===== config.mk =====
export PLATFORM = ihp-sg13g2
export DESIGN_NAME = go_event_mailbox_flat
export DESIGN_NICKNAME = d
export VERILOG_FILES = /design/src/rtl/go_lite_pkg.sv /design/src/rtl/go_event_mailbox_if.sv /design/src/rtl/go_evt_fifo.sv /design/src/rtl/go_event_mailbox.sv /design/src/flat_wrapper.sv
export SDC_FILE = /design/constraint.sdc
export NUM_CORES = 1
export LEC_CHECK = 0
export BUFFER_PORTS_ARGS = -buffer_cell sg13g2_buf_2
export CORE_ASPECT_RATIO = 1.2
export CORE_MARGIN = 20
export CORE_UTILIZATION = 65
export DETAILED_ROUTE_END_ITERATION = 8
export PLACE_DENSITY_LB_ADDON = 0.1
export SYNTH_ARGS = -nofsm -noshare
export SYNTH_HDL_FRONTEND = slang
export SYNTH_SLANG_ARGS = --single-unit

===== constraint.sdc =====
create_clock -name user_clk -period 2.3 [get_ports user_clk]
set_clock_uncertainty 0.15 [all_clocks]
set_input_delay 0.23 -clock user_clk [delete_from_list [all_inputs] [get_ports user_clk]]
set_output_delay 0.23 -clock user_clk [all_outputs]
set_load 0.01 [all_outputs]

===== src/rtl/go_lite_pkg.sv =====
// Shared definitions for the Xillybus Lite register blocks: window layout,
// register offsets and the bit positions of the CTRL and STATUS registers.
package go_lite_pkg;

   localparam int unsigned DATA_W        = 32;
   localparam int unsigned WORD_AW       = 10;
   localparam int unsigned BASE_WORD_DEF = 768;
   localparam int unsigned CNT_W         = 9;

   typedef enum logic [1:0] {
      REG_STATUS = 2'd0,
      REG_DATA   = 2'd1,
      REG_CTRL   = 2'd2,
      REG_DROPS  = 2'd3
   } reg_off_e;

   localparam int unsigned CTRL_IRQ_EN  = 0;
   localparam int unsigned CTRL_CLR_OVF = 1;
   localparam int unsigned CTRL_FLUSH   = 2;

   localparam int unsigned ST_COUNT_LSB = 0;
   localparam int unsigned ST_EMPTY     = 16;
   localparam int unsigned ST_FULL      = 17;
   localparam int unsigned ST_OVF       = 18;
   localparam int unsigned ST_IRQ_EN    = 19;

   function automatic logic [DATA_W-1:0] status_word(input logic [CNT_W-1:0] cnt,
                                                     input logic empty,
                                                     input logic full,
                                                     input logic ovf,
                                                     input logic irq_en);
      logic [DATA_W-1:0] w;
      w                               = '0;
      w[ST_COUNT_LSB +: CNT_W]        = cnt;
      w[ST_EMPTY]                     = empty;
      w[ST_FULL]                      = full;
      w[ST_OVF]                       = ovf;
      w[ST_IRQ_EN]                    = irq_en;
      return w;
   endfunction

endpackage


===== src/rtl/go_event_mailbox_if.sv =====
// Lite register bus plus the producer event handshake of the event mailbox.
interface go_event_mailbox_if;
   import go_lite_pkg::*;

   logic [DATA_W-1:0] user_addr;
   logic              user_wren;
   logic [3:0]        user_wstrb;
   logic [DATA_W-1:0] user_wr_data;
   logic              user_rden;
   logic [DATA_W-1:0] user_rd_data;
   logic              rd_hit;
   logic              user_irq;
   logic              ev_valid;
   logic [DATA_W-1:0] ev_data;
   logic              ev_ready;

   modport master (
      output user_addr, user_wren, user_wstrb, user_wr_data, user_rden,
      output ev_valid, ev_data,
      input  user_rd_data, rd_hit, user_irq, ev_ready
   );

   modport slave (
      input  user_addr, user_wren, user_wstrb, user_wr_data, user_rden,
      input  ev_valid, ev_data,
      output user_rd_data, rd_hit, user_irq, ev_ready
   );

endinterface


===== src/rtl/go_evt_fifo.sv =====
// Single-clock FIFO with distributed-RAM storage, occupancy count and a
// registered full flag; the caller guarantees no push when full, no pop when empty.
module go_evt_fifo
   import go_lite_pkg::*;
#(
   parameter  int unsigned DEPTH = 16,
   localparam int unsigned CW    = $clog2(DEPTH + 1)
) (
   input  logic              clk,
   input  logic              rst_n,
   input  logic              push,
   input  logic              pop,
   input  logic              flush,
   input  logic [DATA_W-1:0] wr_data,
   output logic [CW-1:0]     count,
   output logic [DATA_W-1:0] head,
   output logic              full
);

   localparam int unsigned AW = $clog2(DEPTH);

   logic [DATA_W-1:0] mem_q [DEPTH];
   logic [AW-1:0]     wr_ptr_q, wr_ptr_d;
   logic [AW-1:0]     rd_ptr_q, rd_ptr_d;
   logic [CW-1:0]     count_q, count_d;
   logic              full_q, full_d;

   // Pointer and occupancy update; flush overrides any concurrent push/pop.
   always_comb begin
      wr_ptr_d = wr_ptr_q;
      rd_ptr_d = rd_ptr_q;
      count_d  = count_q;
      if (flush) begin
         wr_ptr_d = '0;
         rd_ptr_d = '0;
         count_d  = '0;
      end else begin
         if (push) wr_ptr_d = wr_ptr_q + AW'(1);
         if (pop)  rd_ptr_d = rd_ptr_q + AW'(1);
         case ({push, pop})
            2'b10:   count_d = count_q + CW'(1);
            2'b01:   count_d = count_q - CW'(1);
            default: count_d = count_q;
         endcase
      end
      full_d = (count_d == CW'(DEPTH));
   end

   always_ff @(posedge clk or negedge rst_n) begin
      if (!rst_n) begin
         wr_ptr_q <= '0;
         rd_ptr_q <= '0;
         count_q  <= '0;
         full_q   <= 1'b0;
      end else begin
         wr_ptr_q <= wr_ptr_d;
         rd_ptr_q <= rd_ptr_d;
         count_q  <= count_d;
         full_q   <= full_d;
      end
   end

   // Storage is deliberately not reset.
   always_ff @(posedge clk) begin
      if (push && !flush) mem_q[wr_ptr_q] <= wr_data;
   end

   assign count = count_q;
   assign head  = mem_q[rd_ptr_q];
   assign full  = full_q;

endmodule


===== src/rtl/go_event_mailbox.sv =====
// FPGA-to-CPU event mailbox: producers push event words into a FIFO that the
// CPU drains through a 4-word Lite register window, with a level interrupt.
module go_event_mailbox
   import go_lite_pkg::*;
#(
   parameter int unsigned DEPTH     = 16,
   parameter int unsigned BASE_WORD = BASE_WORD_DEF
) (
   input  logic               user_clk,
   input  logic               arst_n,
   go_event_mailbox_if.slave  bus
);

   localparam int unsigned CW = $clog2(DEPTH + 1);

   logic [WORD_AW-1:0] word_off;
   logic               in_win;
   reg_off_e           reg_off;
   logic               rd_win, wr_win, ctrl_wr;
   logic               do_push, do_pop, flush, clr_ovf, drop;

   logic [CW-1:0]      count;
   logic [DATA_W-1:0]  head;
   logic               full;

   logic               irq_en_q, irq_en_d;
   logic               ovf_q, ovf_d;
   logic [DATA_W-1:0]  drops_q, drops_d;
   logic [DATA_W-1:0]  rd_data_q, rd_data_d;
   logic               rd_hit_q, rd_hit_d;
   logic               irq_q, irq_d;

   logic               unused_bits;
   assign unused_bits = ^{bus.user_addr[31:12], bus.user_addr[1:0],
                          bus.user_wr_data[31:3], bus.user_wstrb[3:1]};

   go_evt_fifo #(.DEPTH(DEPTH)) u_fifo (
      .clk     (user_clk),
      .rst_n   (arst_n),
      .push    (do_push),
      .pop     (do_pop),
      .flush   (flush),
      .wr_data (bus.ev_data),
      .count   (count),
      .head    (head),
      .full    (full)
   );

   // Window decode, register side effects and read-data selection.
   always_comb begin
      word_off = bus.user_addr[11:2] - WORD_AW'(BASE_WORD);
      in_win   = (word_off < WORD_AW'(4));
      reg_off  = reg_off_e'(word_off[1:0]);
      rd_win   = bus.user_rden & in_win;
      wr_win   = bus.user_wren & in_win;
      ctrl_wr  = wr_win & (reg_off == REG_CTRL) & bus.user_wstrb[0];
      flush    = ctrl_wr & bus.user_wr_data[CTRL_FLUSH];
      clr_ovf  = ctrl_wr & bus.user_wr_data[CTRL_CLR_OVF];
      do_pop   = rd_win & (reg_off == REG_DATA) & (count != '0);
      do_push  = bus.ev_valid & ~full & ~flush;
      drop     = bus.ev_valid & full;

      irq_en_d = ctrl_wr ? bus.user_wr_data[CTRL_IRQ_EN] : irq_en_q;
      ovf_d    = drop | (ovf_q & ~clr_ovf);

      drops_d = drops_q;
      if (wr_win && (reg_off == REG_DROPS)) drops_d = '0;
      else if (drop && (drops_q != '1))     drops_d = drops_q + DATA_W'(1);

      irq_d    = irq_en_q & (count != '0);
      rd_hit_d = rd_win;

      rd_data_d = rd_data_q;
      if (rd_win) begin
         case (reg_off)
            REG_STATUS: rd_data_d = status_word(CNT_W'(count), (count == '0),
                                                full, ovf_q, irq_en_q);
            REG_DATA:   rd_data_d = (count != '0) ? head : '0;
            REG_CTRL:   rd_data_d = {{(DATA_W-1){1'b0}}, irq_en_q};
            REG_DROPS:  rd_data_d = drops_q;
            default:    rd_data_d = rd_data_q;
         endcase
      end
   end

   always_ff @(posedge user_clk or negedge arst_n) begin
      if (!arst_n) begin
         irq_en_q  <= 1'b0;
         ovf_q     <= 1'b0;
         drops_q   <= '0;
         rd_data_q <= '0;
         rd_hit_q  <= 1'b0;
         irq_q     <= 1'b0;
      end else begin
         irq_en_q  <= irq_en_d;
         ovf_q     <= ovf_d;
         drops_q   <= drops_d;
         rd_data_q <= rd_data_d;
         rd_hit_q  <= rd_hit_d;
         irq_q     <= irq_d;
      end
   end

   assign bus.user_rd_data = rd_data_q;
   assign bus.rd_hit       = rd_hit_q;
   assign bus.user_irq     = irq_q;
   assign bus.ev_ready     = ~full;

endmodule


===== src/flat_wrapper.sv =====
// flat-port wrapper written by rule: the top's interface ports become plain ports
module go_event_mailbox_flat import go_lite_pkg::*;
#(
   parameter int unsigned DEPTH     = 16,
   parameter int unsigned BASE_WORD = BASE_WORD_DEF
)
  (user_clk, arst_n, bus_user_addr, bus_user_wren, bus_user_wstrb, bus_user_wr_data, bus_user_rden, bus_ev_valid, bus_ev_data, bus_user_rd_data, bus_rd_hit, bus_user_irq, bus_ev_ready);
  go_event_mailbox_if bus_i ();
  input  logic user_clk;
  input  logic arst_n;
  input wire logic [$bits(bus_i.user_addr)-1:0] bus_user_addr;
  input wire logic [$bits(bus_i.user_wren)-1:0] bus_user_wren;
  input wire logic [$bits(bus_i.user_wstrb)-1:0] bus_user_wstrb;
  input wire logic [$bits(bus_i.user_wr_data)-1:0] bus_user_wr_data;
  input wire logic [$bits(bus_i.user_rden)-1:0] bus_user_rden;
  input wire logic [$bits(bus_i.ev_valid)-1:0] bus_ev_valid;
  input wire logic [$bits(bus_i.ev_data)-1:0] bus_ev_data;
  output wire logic [$bits(bus_i.user_rd_data)-1:0] bus_user_rd_data;
  output wire logic [$bits(bus_i.rd_hit)-1:0] bus_rd_hit;
  output wire logic [$bits(bus_i.user_irq)-1:0] bus_user_irq;
  output wire logic [$bits(bus_i.ev_ready)-1:0] bus_ev_ready;
  assign bus_i.user_addr = bus_user_addr;
  assign bus_i.user_wren = bus_user_wren;
  assign bus_i.user_wstrb = bus_user_wstrb;
  assign bus_i.user_wr_data = bus_user_wr_data;
  assign bus_i.user_rden = bus_user_rden;
  assign bus_i.ev_valid = bus_ev_valid;
  assign bus_i.ev_data = bus_ev_data;
  assign bus_user_rd_data = bus_i.user_rd_data;
  assign bus_rd_hit = bus_i.rd_hit;
  assign bus_user_irq = bus_i.user_irq;
  assign bus_ev_ready = bus_i.ev_ready;
  go_event_mailbox #(.DEPTH(DEPTH), .BASE_WORD(BASE_WORD)) u_core (.user_clk(user_clk), .arst_n(arst_n), .bus(bus_i));
endmodule

==> flow_summary.toml, run 1 <==
[synthesis]
synth_cell_types = 35
syn_inst = 1902
synth_largest_area_cell = "dfrbpq_1"
syn_area_mm2 = 0.0511
ys_top_cells_by_area = "dfrbpq_1 57%, mux2_1 19%, mux4_1 12%"
yosysWarningCount = 1
yosysSeqAreaShare_pct = 57.0
yosysTopAreaCellShare_pct = 57.0
avgSynthCellArea_um2 = 26.9
ys_seq_elements = 594

[power_and_ir_drop]
p_leak_nw = 1560
power.density_mw_per_mm2 = 605
ir_drop_uv = 13600

[run_status]
outcome = "complete, but fails checks"
failed_checks = "max-fanout violations"

[layout]
antenna_cells = 0
synthToLayoutAreaGrowth_pct = 18.4
final_area_mm2 = 0.0605
fillers = 2637
fin_nets = 2762
post-route-util_pct = 78.3
layout.cells.non_filler = 2661
drive_above_1_share_pct = 10.5

[floorplanning]
io_pins = 140
tap_cells = 0
rows = 80
die_w_um = 296
coreArea_mm2 = 0.0772
dieHeight_um = 347
initial_core_util_pct = 66.1
die-area_mm2 = 0.103

[placed_design]
gp_congestion = 0.518
dp.cells = 2530
dp_hpwl_um = 69200
placed_cell_area_mm2 = 0.0555
io_buffers = 85
dp_slack_ns = -0.0919

[detailed_routing]
wl_per_cell_um = 34.8
ant_nets = 0
drt_first_pass_iters = 5
wl_metal3_um = 38500
viasPerCell = 6.39
num_vias = 17000
metal2Wirelength_um = 51800
wl_metal4_um = 2220
drc_errors = 0
drtIter0Drc = 874
drt_wl_total_um = 92500

[sta]
drv_slew = 0
setup_viol = 0
clock.fmax_mhz = 441
min_period_over_period_pct = 98.5
drv_fanout = 1
fin_tns_setup_ns = 0
fin_crit_ns = 2.27
hold_viol_final = 0
slew_headroom_pct = 58.9
worst_slack_ns = 0.0346
worst_pin_slew_ns = 1.03
rsz0062_at_grt = "true"

[grt]
grt_pass1_wl_um = 138000
grt_usage_pct = 11.6
antenna_found_initial = 0
grt_max_degree = 17
grt.overflow.total = 0
grt_pass1_vias = 17800

[clock_network]
clockRootBuffer = "buf_16"
cts_tree = "done"
clk_latency_ns = 0.32
h-tree-depth = 4
cts.reportedPaths.clkPinSlew_ns = 0.02
cts.path.max_buffers = 3
cts_buffers = 92
cts.sinks = 594

[critical_path]
crit_type = "register to register"
cp.arrival_ns = 2.32
startpoint_type = "register"
endpoint_kind = "register"
critical_path_peak_fanout = 8
worstPathRequired_ns = 2.35

[job]
drv_cap = 0

[min_path]
hp-class = "input port to register"
state kept, by name, summed over array words and instances, names as in the netlist:
| name | cells |
|---|---|
| u_core.u_fifo.count | 5 |
| u_core.u_fifo.full | 1 |
| u_core.bus.rd_hit | 1 |
| u_core.bus.user_rd_data | 32 |
| u_core.irq_en_q | 1 |
| u_core.u_fifo.mem_q | 512 |
| u_core.ovf_q | 1 |
| u_core.u_fifo.rd_ptr_q | 4 |
| u_core.drops_q | 32 |
| u_core.bus.user_irq | 1 |
| u_core.u_fifo.wr_ptr_q | 4 |
report_power, final:
group          total, mW  switching, mW  internal (mW)
Combinational       5.81           2.03           3.78
Clock               9.22           3.04           6.18
Sequential          21.6           1.62           20.0
Total               36.6           6.68           29.9
logic make-up after synthesis:
kind of cell / count (synthesis) / share of synthesized area (%)
compound gates: 102 / 2.27
simple gates: 227 / 4.50
flops: 594 / 57.0
xor+xnor: 8 / 0.227
buf+inv: 285 / 5.42
mux: 685 / 30.6
other cells: 1 / 0.0142
routing by layer:
| metal | up-vias | track usage, % | share of wire (%) |
|---|---|---|---|
| Metal1 | 8612 | - | - |
| Metal2 | 8065 | 30.5 | 56 |
| Metal3 | 323 | 17.2 | 42 |
| Metal4 | 0 | 0.108 | 2.4 |
| Metal5 | - | 0 | 0 |
layout make-up:
class / count / area (um2) / share of cell area (%)
flip-flops and latches: 594 / 29100 / 48.1
multi-input cells: 1022 / 19200 / 31.8
clock buffers: 98 / 4450 / 7.35
repair buffers: 399 / 3820 / 6.32
tie cells: 512 / 3720 / 6.14
inverters: 36 / 198 / 0.327
cells in the mapped netlist:
cell type and instances:
buf_2 47, buf_4 51, nand4_1 15, a22oi_1 10
dfrbpq_1 594, and3_1 29, or2_1 3, o21ai_1 32
a221oi_1 26, and2_1 14, a21oi_2 7, mux2_1 525
xor2_1 4, inv_2 1, tiehi 1, nor4_1 16
buf_8 19, xnor2_1 4, nand2_1 32, nor2_1 26
nand3_1 16, nor3_1 23, buf_1 132, inv_1 35
mux4_1 160, a21oi_1 17, a21o_1 10, nor2b_1 11
nand3b_1 3, nor4_2 2, and4_1 5, nand2b_1 5
or4_1 7, or3_1 17, nor3_2 3
critical path: stages (launching register included):
cell and delay, ns:
dfrbpq_1 0.17, nor2b_1 0.13, buf_1 0.11, nand3b_1 0.07, buf_1 0.11, nor3_1 0.79, buf_2 0.38, mux2_1 0.21
through the flow:
| stage | total power [mW] | hold slack (ns) |
|---|---|---|
| 2_1_floorplan | 25.7 | 0.126 |
| 3_3_place_gp | 27.0 | 0.149 |
| 3_5_place_dp | 27.3 | 0.159 |
| 4_1_cts | 36.6 | 0.0395 |
| 5_1_grt | 37.7 | 0.0491 |
| 6_report | 36.6 | 0.0874 |
cell usage in the layout, fill, tap and decap left out, drive strengths merged, types with 7 or more instances in the layout:
master	Yosys	routed
dfrbpq	594	594
dlygate4sd3	0	33
or4	7	7
inv	36	36
nor2	26	26
mux2	525	525
and3	29	29
nor3	26	26
and2	14	14
mux4	160	160
a22oi	10	10
o21ai	32	32
a21oi	24	24
tiehi	1	512
nor4	18	18
nor2b	11	11
buf	249	464
a221oi	26	26
a21o	10	10
nand3	16	16
or3	17	17
nand2	32	32
nand4	15	15
what timing repair did:
action,4_1_cts,5_1_grt
setup buffers,0,0
hold endpoints to repair,84,0
hold buffers,33,0
gates resized for setup,0,2
setup endpoints to repair,0,70
worst paths after layout:
kind,from,endpoint,slack (ns),cells past startpoint
min in group asynchronous,arst_n,u_core.u_fifo.count[3]$_DFF_PN0_,0.36,2
worst min-delay path,bus_user_wren,u_core.irq_en_q$_DFFE_PN0P_,0.09,3
worst max-delay path,u_core.u_fifo.full$_DFF_PN0_,u_core.u_fifo.mem_q[2][20]$_DFFE_PP_,0.03,7
max in group asynchronous,arst_n,u_core.drops_q[15]$_DFFE_PN0P_,0.98,5
worst max register to register,u_core.u_fifo.full$_DFF_PN0_,u_core.u_fifo.mem_q[2][20]$_DFFE_PP_,0.03,7
worst min register to register,u_core.u_fifo.mem_q[4][15]$_DFFE_PP_,u_core.u_fifo.mem_q[4][15]$_DFFE_PP_,0.16,1
(Power assumes the default switching activity.)
==> run 2, diff against run 1 <==
--- a/config.mk
+++ b/config.mk
@@ -10,7 +10,7 @@
 export CORE_MARGIN = 20
 export CORE_UTILIZATION = 65
 export DETAILED_ROUTE_END_ITERATION = 8
-export PLACE_DENSITY_LB_ADDON = 0.1
+export PLACE_DENSITY = 0.88
 export SYNTH_ARGS = -nofsm -noshare
 export SYNTH_HDL_FRONTEND = slang
 export SYNTH_SLANG_ARGS = --single-unit
==> run 2 against run 1 <==
The run still ends with max-fanout violations unresolved. Sequential cell count is the same. First-iteration DRC count grew 30%. Sequential power is essentially flat. Design area shrank 0.40%. Clock-buffer cell count is the same. Routed wire length grew 4.5%. Setup slack gained 0.15 ns. Critical path type unchanged. Critical endpoint is now u_core.u_fifo.mem_q[4][14]$_DFFE_PP_. Largest power group unchanged.
==> flow_summary.toml, run 2 (synthesized netlist as in run 1, its figures left out) <==
[layout]
fillers = 2499
multi_input_area_mm2 = 0.0192
largest_reg_flops = 512
synthToLayoutAreaGrowth_pct = 18.0
antenna_cells = 0
layout.cells.non_filler = 2659
final_cell_mix = "594 x dfrbpq_1, 525 x mux2_1, 512 x tiehi"
fin_nets = 2760
top_register = "u_core.u_fifo.mem_q"
drive_above_1_share_pct = 10.3
register_area_mm2 = 0.0291
final_common_cell = "dfrbpq_1"

[power_and_ir_drop]
pwr-share-seq_pct = 58.9
swShare_pct = 18.7
ir_drop_uv = 6130
total_power_mw = 36.8
clkPwrFrac_pct = 25.2
intPower_mw = 29.9
power_frac_comb_pct = 16.0
p_sw_mw = 6.90
power.density_mw_per_mm2 = 611
p_leak_nw = 1590

[critical_path]
r2r_slack_ns = 0.19
critical_path_peak_fanout = 8
r2r_end = "u_core.u_fifo.mem_q[4][14]$_DFFE_PP_"
crit_path_top_delay_cell = "buf_1"
path_buf_inv = 2
worstPathRequired_ns = 2.35
cp.arrival_ns = 2.16
slowest_delay_ns = 0.35
critical_path.cell_chain = "nor2b_1, nand2b_1, nor4_2, buf_2, buf_1, mux2_1"
r2r-start = "u_core.u_fifo.full$_DFF_PN0_"
endpoint_kind = "register"
worstRegToRegCells = 6
startpoint_type = "register"
crit_family = "simple AND/OR/NAND/NOR gates"
crit_type = "register to register"

[sta]
hold_viol_final = 0
drv_slew = 0
setup_viol = 0
worst_slack_ns = 0.187
worst_pin_slew_ns = 0.571
rsz0062_at_grt = "false"
timing.hold.ws_ns = 0.0339
drv_fanout = 1
fin_crit_ns = 2.11
fin_tns_setup_ns = 0
clock.fmax_mhz = 473
min_period_over_period_pct = 91.9
slew_headroom_pct = 77.2

[min_path]
hp-class = "input port to register"
worstHoldStart = "bus_ev_data[14]"
min_delay_worst_endpoint = "u_core.u_fifo.mem_q[15][14]$_DFFE_PP_"
hold_depth = 2

[floorplanning]
rows = 80
die-area_mm2 = 0.103
die_w_um = 296
coreArea_mm2 = 0.0772
tap_cells = 0
dieHeight_um = 347
initial_core_util_pct = 66.1
io_pins = 140

[grt]
grt.overflow.total = 0
grt_usage_pct = 12.2
antenna_found_initial = 0
grt_pass1_vias = 18500
grt_max_degree = 17
grt_pass1_wl_um = 146000

[detailed_routing]
drt_first_pass_iters = 4
metal2Wirelength_um = 54100
top_layer = "Metal5"
wl_metal3_um = 38400
drtIter0Drc = 1133
wl_metal4_um = 4140
wl_per_cell_um = 36.4
num_vias = 17800
viasPerCell = 6.68
ant_nets = 0
drt_wl_total_um = 96700
drc_errors = 0

[placed_design]
dp_slack_ns = 0.0248
gp_congestion = 0.522
dp_hpwl_um = 69300
io_buffers = 85
dp.cells = 2527

[clock_network]
clk_latency_ns = 0.32
cts.reportedPaths.clkPinSlew_ns = 0.02
h-tree-depth = 4
clockRootBuffer = "buf_16"
cts_buffers = 92
cts_tree = "done"
cts.sinks = 594
cts.path.max_buffers = 3

[run_status]
outcome = "complete, but fails checks"
failed_checks = "max-fanout violations"

[job]
drv_cap = 0
[run 2: per-stage QoR]
stage | util, % | instance area [um2]
after global routing | 78.0 | 60200
after floorplan | - | 54800
after detailed placement | 71.5 | 55200
final | 78.0 | 60200
after CTS | 78.0 | 60200
after global placement | 71.5 | 55200
[run 2: routing by layer]
layer   vias up  track usage [%]
Metal3      558             17.1
Metal4        6            0.618
Metal5        -                0
Metal2     8562             32.6
Metal1     8634                -
[run 2: what timing repair did]
action                                  4_1_cts  5_1_grt
endpoints found under the setup margin        0       23
setup buffers                                 0        0
hold buffers                                 34        0
resized for setup                             0        1
hold endpoints to repair                     99        0
[run 2: cell type report]
type	count	area share, %
sequential	594	48.3
timing repair buffer	397	5.94
clock buffer	98	7.38
inverter	36	0.328
multi-input combinational	1022	31.9
tie	512	6.17
[run 2: how the worst max path moves through the flow]
stage	from	cells after the start	endpoint
finish	u_core.u_fifo.full$_DFF_PN0_	6	u_core.u_fifo.mem_q[4][14]$_DFFE_PP_
floorplan	u_core.u_fifo.rd_ptr_q[0]$_DFFE_PN0P_	6	u_core.bus.user_rd_data[7]$_DFFE_PN0P_
global placement	bus_ev_valid	7	u_core.u_fifo.mem_q[4][19]$_DFFE_PP_
CTS	u_core.u_fifo.full$_DFF_PN0_	6	u_core.u_fifo.mem_q[4][14]$_DFFE_PP_
detailed placement	bus_ev_valid	7	u_core.u_fifo.mem_q[4][18]$_DFFE_PP_
global route	u_core.u_fifo.full$_DFF_PN0_	6	u_core.u_fifo.mem_q[4][14]$_DFFE_PP_
[run 2: power by group through the flow]
stage | registers (mW) | logic, mW | clock network (mW)
after floorplan | 20.9 | 4.76 | 0
after global placement | 21.4 | 5.44 | 0
after detailed placement | 21.7 | 5.65 | 0
after CTS | 21.6 | 5.83 | 9.26
after global routing | 21.9 | 6.28 | 9.62
final | 21.7 | 5.87 | 9.27
==> run 3, diff against run 2 <==
--- a/config.mk
+++ b/config.mk
@@ -5,7 +5,7 @@
 export SDC_FILE = /design/constraint.sdc
 export NUM_CORES = 1
 export LEC_CHECK = 0
-export BUFFER_PORTS_ARGS = -buffer_cell sg13g2_buf_2
+export BUFFER_PORTS_ARGS = -buffer_cell sg13g2_buf_4
 export CORE_ASPECT_RATIO = 1.2
 export CORE_MARGIN = 20
 export CORE_UTILIZATION = 65
==> run 3 against run 2 <==
The flow still finishes with violations (max-fanout violations). First-iteration DRC count fell by 11%. Non-clock buffer count grew 12. Power grew 0.46%. Design area up 1.3%. Register-to-register slack got worse by 0.03 ns. Via count up 0.72%. Core utilization up 1.0 points. Largest power group unchanged.
==> flow_summary.toml, run 3 (synthesized netlist as in run 1, its figures left out) <==
[grt]
grt_pass1_vias = 18600
busiest_layer = "Metal2"
antenna_found_initial = 0
grt_max_degree = 17
metal2_usage_pct = 32.8
grt_pass1_wl_um = 148000
gr-usage-metal4_pct = 0.933
grt.overflow.total = 0
grt_usage_pct = 12.4
use_metal3_pct = 17.5

[placed_design]
io_buffers = 85
dp_hpwl_um = 69000
gp_congestion = 0.526

[critical_path]
startpoint_type = "register"
worstPathRequired_ns = 2.35
endpoint_kind = "register"
worstRegToRegCells = 7
cp.arrival_ns = 2.19
critical_path_peak_fanout = 8
crit_type = "register to register"

[power_and_ir_drop]
power.density_mw_per_mm2 = 606
swShare_pct = 18.9
pwr-share-seq_pct = 58.6
power_frac_comb_pct = 16.2
intPower_mw = 30.0
p_sw_mw = 6.99
clkPwrFrac_pct = 25.2
ir_drop_uv = 8950
p_leak_nw = 1570

[run_status]
outcome = "complete, but fails checks"
failed_checks = "max-fanout violations"

[floorplanning]
dieHeight_um = 347
die_w_um = 296
die-area_mm2 = 0.103
io_pins = 140
tap_cells = 0
coreArea_mm2 = 0.0772
initial_core_util_pct = 66.1
rows = 80

[layout]
top_register = "u_core.u_fifo.mem_q"
final_common_cell = "dfrbpq_1"
multi_input_area_mm2 = 0.0192
drive_above_1_share_pct = 10.3
largest_reg_flops = 512
synthToLayoutAreaGrowth_pct = 19.5
fillers = 2397
register_area_mm2 = 0.0291
post-route-util_pct = 79.0
final_cell_mix = "594 x dfrbpq_1, 525 x mux2_1, 512 x tiehi"
fin_nets = 2772
antenna_cells = 0

[sta]
drv_slew = 0
fin_tns_setup_ns = 0
min_period_over_period_pct = 93.2
fin_crit_ns = 2.14
drv_fanout = 1
hold_viol_final = 0
setup_viol = 0
rsz0062_at_grt = "false"
clock.fmax_mhz = 467
slew_headroom_pct = 69.2
worst_pin_slew_ns = 0.772

[clock_network]
post-cts-setup-buffer-count = 0
clockRootBuffer = "buf_16"
cts_tree = "done"
clk_latency_ns = 0.32
cts.reportedPaths.clkPinSlew_ns = 0.02
h-tree-depth = 4
cts_buffers = 92
cts.path.max_buffers = 3
cts.sinks = 594

[detailed_routing]
wl_metal3_um = 39300
drt_wl_total_um = 98400
drt_first_pass_iters = 5
wl_per_cell_um = 36.8
metal2Wirelength_um = 53600
ant_nets = 0
num_vias = 17900
drtIter0Drc = 1006
viasPerCell = 6.70
drc_errors = 0
wl_metal4_um = 5300

[min_path]
hp-class = "input port to register"
hold_depth = 3

[job]
drv_cap = 0
run 3: layout make-up:
| class | instances | area share [%] |
|---|---|---|
| Tie cell | 512 | 6.09 |
| Multi-Input combinational cell | 1022 | 31.5 |
| Clock buffer | 98 | 7.28 |
| Inverter | 36 | 0.324 |
| Timing Repair Buffer | 409 | 7.17 |
| Sequential cell | 594 | 47.7 |
run 3: metal layers:
metal / part of all wire [%] / vias up
Metal1: - / 8651
Metal2: 55 / 8643
Metal3: 40 / 581
Metal4: 5.4 / 13
Metal5: 0.10 / -
run 3: critical path, stage by stage, from the launching register on:
cell and delay (ns):
dfrbpq_1 0.22, nor2b_1 0.17, buf_1 0.21, nand2_1 0.19
nor4_1 0.29, buf_2 0.23, buf_1 0.31, mux2_1 0.24
run 3: per-stage QoR:
stage | power, mW | hold slack (ns) | instance area (um2) | setup slack (ns) | cells
2_1_floorplan | 25.7 | 0.126 | 54800 | 0.776 | 2413
3_3_place_gp | 26.9 | 0.153 | 56000 | 0.109 | 2539
3_5_place_dp | 27.4 | 0.159 | 56000 | 0.0843 | 2539
4_1_cts | 36.9 | 0.0136 | 61000 | 0.222 | 2671
5_1_grt | 38.0 | 0.0106 | 61000 | 0.0691 | 2671
6_report | 37.0 | 0.0662 | 61000 | 0.158 | 2671
run 3: path summary, 6_finish.rpt:
path                                                          start                                      to  slack [ns]
worst max-delay path                   u_core.u_fifo.full$_DFF_PN0_    u_core.u_fifo.mem_q[5][20]$_DFFE_PP_        0.16
worst min-delay path                                  bus_user_wren             u_core.irq_en_q$_DFFE_PN0P_        0.07
worst max register to register         u_core.u_fifo.full$_DFF_PN0_    u_core.u_fifo.mem_q[5][20]$_DFFE_PP_        0.16
worst min register to register  u_core.u_fifo.mem_q[6][0]$_DFFE_PP_     u_core.u_fifo.mem_q[6][0]$_DFFE_PP_        0.16
max in group asynchronous                                    arst_n           u_core.bus.user_irq$_DFF_PN0_        0.96
min in group asynchronous                                    arst_n  u_core.bus.user_rd_data[2]$_DFFE_PN0P_        0.35
run 3: timing repair:
| item | CTS | global route |
|---|---|---|
| endpoints found under the hold margin | 74 | 0 |
| hold buffers | 34 | 0 |
| resized for setup | 0 | 0 |
run 3: power groups by stage:
stage / Clock, mW / Combinational (mW) / Sequential, mW
after CTS: 9.27 / 5.94 / 21.6
after detailed placement: 0 / 5.74 / 21.7
after global routing: 9.64 / 6.39 / 22.0
after global placement: 0 / 5.54 / 21.4
after floorplan: 0 / 4.76 / 20.9
final: 9.30 / 5.99 / 21.7
